[src/rtl/stg1fq_if.sv]
// stg1fq_if: fetch-queue bus between fetch/decode (master) and the queue (slave).
`ifndef SIZE_ADDR
`define SIZE_ADDR 32
`endif
`ifndef SIZE_DATA
`define SIZE_DATA 32
`endif
interface stg1fq_if #(
  parameter int DEPTH  = 4,
  parameter int ADDR_W = `SIZE_ADDR,
  parameter int DATA_W = `SIZE_DATA
);
  localparam int CW = $clog2(DEPTH) + 1;
  logic              iw_flush;
  logic              iw_valid;
  logic [ADDR_W-1:0] iw_pc;
  logic [DATA_W-1:0] iw_instr;
  logic              iw_ready;
  logic              ow_ready;
  logic              ow_valid;
  logic [ADDR_W-1:0] ow_pc;
  logic [DATA_W-1:0] ow_instr;
  logic [CW-1:0]     ow_count;
  logic              ow_empty;
  logic              ow_full;
  logic              ow_ovf;
  modport master (
    output iw_flush, iw_valid, iw_pc, iw_instr, iw_ready,
    input  ow_ready, ow_valid, ow_pc, ow_instr, ow_count, ow_empty, ow_full, ow_ovf
  );
  modport slave (
    input  iw_flush, iw_valid, iw_pc, iw_instr, iw_ready,
    output ow_ready, ow_valid, ow_pc, ow_instr, ow_count, ow_empty, ow_full, ow_ovf
  );
endinterface

[src/rtl/stg1fq.sv]
// stg1fq: circular instruction fetch queue with flush and sticky overflow.
`ifndef SIZE_ADDR
`define SIZE_ADDR 32
`endif
`ifndef SIZE_DATA
`define SIZE_DATA 32
`endif
module stg1fq #(
  parameter int DEPTH  = 4,
  parameter int ADDR_W = `SIZE_ADDR,
  parameter int DATA_W = `SIZE_DATA
) (
  input logic      iw_clk,
  input logic      iw_rst,
  stg1fq_if.slave  q
);
  localparam int AW = $clog2(DEPTH);
  localparam int CW = AW + 1;
  logic [ADDR_W-1:0] pc_q    [DEPTH];
  logic [DATA_W-1:0] instr_q [DEPTH];
  logic [AW-1:0]     wp_q, wp_d, rp_q, rp_d;
  logic [CW-1:0]     count_q, count_d;
  logic              ovf_q, ovf_d;
  logic              full, empty, push, pop;
  assign full  = count_q == CW'(DEPTH);
  assign empty = count_q == '0;
  assign pop   = !empty & q.iw_ready & !q.iw_flush;
  assign push  = q.iw_valid & (!full | pop) & !q.iw_flush;
  always_comb begin
    wp_d    = q.iw_flush ? '0 : wp_q + AW'(push);
    rp_d    = q.iw_flush ? '0 : rp_q + AW'(pop);
    count_d = q.iw_flush ? '0 : count_q + CW'(push) - CW'(pop);
    ovf_d   = ovf_q | (q.iw_valid & full & !pop & !q.iw_flush);
  end
  always_ff @(posedge iw_clk) begin
    if (iw_rst) begin
      wp_q    <= '0;
      rp_q    <= '0;
      count_q <= '0;
      ovf_q   <= 1'b0;
    end else begin
      wp_q    <= wp_d;
      rp_q    <= rp_d;
      count_q <= count_d;
      ovf_q   <= ovf_d;
    end
  end
  // storage is never cleared; the head is masked to zero while empty
  always_ff @(posedge iw_clk) begin
    if (push) begin
      pc_q[wp_q]    <= q.iw_pc;
      instr_q[wp_q] <= q.iw_instr;
    end
  end
  assign q.ow_ready = !full;
  assign q.ow_valid = !empty;
  assign q.ow_pc    = empty ? '0 : pc_q[rp_q];
  assign q.ow_instr = empty ? '0 : instr_q[rp_q];
  assign q.ow_count = count_q;
  assign q.ow_empty = empty;
  assign q.ow_full  = full;
  assign q.ow_ovf   = ovf_q;
endmodule

[src/flat_wrapper.sv]
// flat-port wrapper written by rule: the top's interface ports become plain ports
module stg1fq_flat 
#(
  parameter int DEPTH  = 4,
  parameter int ADDR_W = `SIZE_ADDR,
  parameter int DATA_W = `SIZE_DATA
)
  (iw_clk, iw_rst, q_iw_flush, q_iw_valid, q_iw_pc, q_iw_instr, q_iw_ready, q_ow_ready, q_ow_valid, q_ow_pc, q_ow_instr, q_ow_count, q_ow_empty, q_ow_full, q_ow_ovf);
  stg1fq_if #(.DEPTH(DEPTH), .ADDR_W(ADDR_W), .DATA_W(DATA_W)) q_i ();
  input logic iw_clk;
  input logic iw_rst;
  input wire logic [$bits(q_i.iw_flush)-1:0] q_iw_flush;
  input wire logic [$bits(q_i.iw_valid)-1:0] q_iw_valid;
  input wire logic [$bits(q_i.iw_pc)-1:0] q_iw_pc;
  input wire logic [$bits(q_i.iw_instr)-1:0] q_iw_instr;
  input wire logic [$bits(q_i.iw_ready)-1:0] q_iw_ready;
  output wire logic [$bits(q_i.ow_ready)-1:0] q_ow_ready;
  output wire logic [$bits(q_i.ow_valid)-1:0] q_ow_valid;
  output wire logic [$bits(q_i.ow_pc)-1:0] q_ow_pc;
  output wire logic [$bits(q_i.ow_instr)-1:0] q_ow_instr;
  output wire logic [$bits(q_i.ow_count)-1:0] q_ow_count;
  output wire logic [$bits(q_i.ow_empty)-1:0] q_ow_empty;
  output wire logic [$bits(q_i.ow_full)-1:0] q_ow_full;
  output wire logic [$bits(q_i.ow_ovf)-1:0] q_ow_ovf;
  assign q_i.iw_flush = q_iw_flush;
  assign q_i.iw_valid = q_iw_valid;
  assign q_i.iw_pc = q_iw_pc;
  assign q_i.iw_instr = q_iw_instr;
  assign q_i.iw_ready = q_iw_ready;
  assign q_ow_ready = q_i.ow_ready;
  assign q_ow_valid = q_i.ow_valid;
  assign q_ow_pc = q_i.ow_pc;
  assign q_ow_instr = q_i.ow_instr;
  assign q_ow_count = q_i.ow_count;
  assign q_ow_empty = q_i.ow_empty;
  assign q_ow_full = q_i.ow_full;
  assign q_ow_ovf = q_i.ow_ovf;
  stg1fq #(.DEPTH(DEPTH), .ADDR_W(ADDR_W), .DATA_W(DATA_W)) u_core (.iw_clk(iw_clk), .iw_rst(iw_rst), .q(q_i));
endmodule
[config.mk]
export PLATFORM = ihp-sg13g2
export DESIGN_NAME = stg1fq_flat
export DESIGN_NICKNAME = d
export VERILOG_FILES = /design/src/rtl/stg1fq_if.sv /design/src/rtl/stg1fq.sv /design/src/flat_wrapper.sv
export SDC_FILE = /design/constraint.sdc
export NUM_CORES = 1
export LEC_CHECK = 0
export ABC_AREA = 1
export BUFFER_PORTS_ARGS = -buffer_cell sg13g2_buf_2
export CAP_MARGIN = 10
export CORE_MARGIN = 22
export CORE_UTILIZATION = 53
export CTS_BUF_LIST = sg13g2_buf_16
export DETAILED_ROUTE_END_ITERATION = 10
export HOLD_SLACK_MARGIN = 0.08
export PLACE_DENSITY = 0.85
export SYNTH_ARGS = -nofsm -noshare
export SYNTH_HDL_FRONTEND = slang
export SYNTH_SLANG_ARGS = --single-unit
[constraint.sdc]
create_clock -name iw_clk -period 1 [get_ports iw_clk]
set_clock_uncertainty 0.05 [all_clocks]
set_input_delay 0.15 -clock iw_clk [delete_from_list [all_inputs] [get_ports iw_clk]]
set_output_delay 0.15 -clock iw_clk [all_outputs]
set_load 0.02 [all_outputs]
==> qor.txt <==
Global route overflow - 0
Seq/Total Area, Yosys - 56.2%
Ratio of cells with drive above 1 in the final layout - 32.8%
Max cap viols - 0
Largest net degree at the start of global routing - 9
Final instance area - 0.0379 mm^2
Clock sinks - 264
Vias - 14,500
Clock latency on the worst-skew pair - 270 ps
Final worst-path cycle share - 150%
Via density - 6.82
First drt pass iteration count - 5
Crit end category - primary output
Number of port buffers - 140
Chip height - 252 um
Vias in the first global route - 13,000
Area of the mapped netlist - 0.0230 mm^2
First-pass GRT wire length - 100,000 um
Routed WL - 80,100 um
# DRC - 0
Top achievable clock speed - 668 MHz
Synth cell types - 22
Initial DRC count - 1,829
Die width - 252 um
Slew Limit Fails - 0
FF-to-FF Start - u_core.q.ow_count[1]
Top Usage Layer GRT - Metal2
Hold_sp - q_iw_pc[28]
Setup CP Type - register to primary output
Leakage - 801 nW
Slew @ Worst Pin - 292 ps
Die Area - 0.0637 mm^2
Run status - complete, but fails checks
Placed cell areas - 0.0281 mm^2
FF+latch count, synth - 264
Row count - 54
Hold Slack - 109 ps
Peak supply drop - 39,100 uV
Placed Cells - 1,982
Core area - 0.0424 mm^2
GRT Overall Usage - 13.5%
Post-route setup slack - -496 ps
Initial Util - 54.2%
CP Data Arrival Time - 1300 ps
Design Power - 0.0301 W
HP Class - input pin to register
Diode count - 0
Max clock buf depth - 3
Fill cells - 889
H-Tree Depth - 3
CP max FO - 8
Area grow syn2layout - 64.7%
RSZ-0062 raised after global routing - true
Num ports - 141
Worst Setup Start Kind - register
Metal3 Use GR - 16.9%
Metal2 usage - 37.3%
Detail Route Antenna Nets - 0
Metal4 Use GR - 2.54%
Clk slew on worst S/H paths - 30 ps
GP Congestion - 0.542
CTS Buf Count - 42
Max-fanout violation count - 0
HPWL after DPL - 36,200 um
Slew headroom - 88.4%
Endpoints failing setup - 332
Final Critical Period - 1500 ps
Initial antenna violation count - 0
Pwr Density - 794 mW/mm^2
Tapcell Cnt - 0
Synth Instances - 1,451
Post-Layout Cell Count - 2,131
Crit path required time - 800 ps
Failing checks - negative setup slack
Syn avg cell area - 15.8 um^2
Root buf cell - buf_16
Final hold vios - 0
YS warnings - 1
Crit path from - u_core.rp_q[0]
Drt wl/cell - 37.6 um
Layout net count - 2,195
CTS tree - built
==> per-layer routing <==
metal	part of all wire [%]	routed length, um
Metal4	15	11600
Metal2	50	40300
Metal5	0.10	81
Metal3	35	28100
==> logic make-up (layout without fill, tap and decap cells) <==
family                    count (synthesis)  count (layout)  synth area share (%)
AOI/OAI and AO/OA                       457             457                  18.0
xor gates and xnor gates                  2               2                 0.126
buffers and inverters                   248             665                  8.65
DFF                                     264             264                  56.2
other                                     1             264                0.0316
and+or+nand+nor                         479             479                  16.9
==> through the flow <==
stage | setup WS [ps] | utilization (%) | TNS, ps
2_1_floorplan | -126 | - | -33810
3_3_place_gp | -199 | 66.3 | -44690
3_5_place_dp | -265 | 66.3 | -55840
4_1_cts | -370 | 83.5 | -80650
5_1_grt | -557 | 89.3 | -134180
6_report | -496 | 89.3 | -112540
==> cell usage after synthesis <==
cell type / n / share of area [%]
nor2_2: 2 / 0.095
nor2_1: 3 / 0.095
xnor2_1: 2 / 0.13
a21oi_1: 134 / 5.3
o21ai_1: 323 / 13
nand2_2: 7 / 0.33
nand2b_1: 131 / 5.2
nand2b_2: 1 / 0.063
nor3_1: 2 / 0.079
nand3_1: 66 / 2.6
nor2b_2: 1 / 0.055
buf_2: 3 / 0.12
buf_1: 48 / 1.5
dfrbpq_1: 264 / 56
buf_8: 4 / 0.41
inv_2: 3 / 0.095
buf_4: 51 / 3.2
nand2_1: 263 / 8.3
tiehi: 1 / 0.032
inv_1: 139 / 3.3
nor2b_1: 2 / 0.079
and3_1: 1 / 0.055
==> final timing paths <==
kind                           end  slack [ps]  cells past startpoint
min reg2reg   u_core.instr_q[1][3]         240                      2
min             u_core.pc_q[2][28]         110                      3
max reg2reg  u_core.instr_q[1][28]        -460                     12
max                 q_ow_instr[28]        -500                      8
==> repair_timing <==
action / CTS / global route
endpoints found under the setup margin: 330 / 332
setup buffers: 40 / 34
pin swaps: 89 / 83
resized for setup: 395 / 296
hold buffers: 48 / 0
endpoints found under the hold margin: 151 / 0
==> cell usage in the layout, fill, tap and decap left out <==
| master | instances |
|---|---|
| nor2b_1 | 1 |
| inv_4 | 3 |
| nand2b_1 | 131 |
| xnor2_1 | 2 |
| dlygate4sd3_1 | 48 |
| inv_1 | 134 |
| buf_16 | 175 |
| nand3_1 | 66 |
| dfrbpq_1 | 260 |
| nor2_2 | 4 |
| inv_8 | 1 |
| nor2b_2 | 2 |
| buf_2 | 131 |
| nand2b_2 | 1 |
| tiehi | 264 |
| buf_1 | 42 |
| and3_1 | 1 |
| nor3_2 | 2 |
| a21oi_1 | 45 |
| dfrbpq_2 | 4 |
| inv_2 | 4 |
| buf_4 | 12 |
| a21oi_2 | 89 |
| nand2_1 | 115 |
| o21ai_1 | 323 |
| nor2_1 | 1 |
| buf_8 | 115 |
| nand2_2 | 155 |
==> state kept, by name, summed over array words and instances (netlist names) <==
signal	flops
u_core.wp_q	2
u_core.rp_q	2
u_core.pc_q	128
u_core.instr_q	128
u_core.q.ow_ovf	1
u_core.q.ow_count	3
==> worst max-delay path, cell delays in order, from the launching register on <==
cell	delay, ps
dfrbpq_2	200
inv_4	40
buf_16	90
buf_16	80
buf_2	110
nand2b_1	70
nand3_1	190
a21oi_2	120
buf_2	130
==> where the power goes <==
group	internal, W	switching, W
Sequential	0.0157	0.000540
Combinational	0.00150	0.00159
Clock	0.00713	0.00363
Total	0.0243	0.00576
==> cell type report <==
| cell class | count | area [um^2] | share of cell area (%) |
|---|---|---|---|
| Sequential cell | 264 | 12900 | 34.2 |
| Timing Repair Buffer | 474 | 10900 | 28.7 |
| Multi-Input combinational cell | 938 | 9110 | 24.1 |
| Clock buffer | 49 | 2220 | 5.87 |
| Tie cell | 264 | 1920 | 5.06 |
| Inverter | 142 | 809 | 2.14 |
No activity file was read; power rests on OpenSTA's default activity.
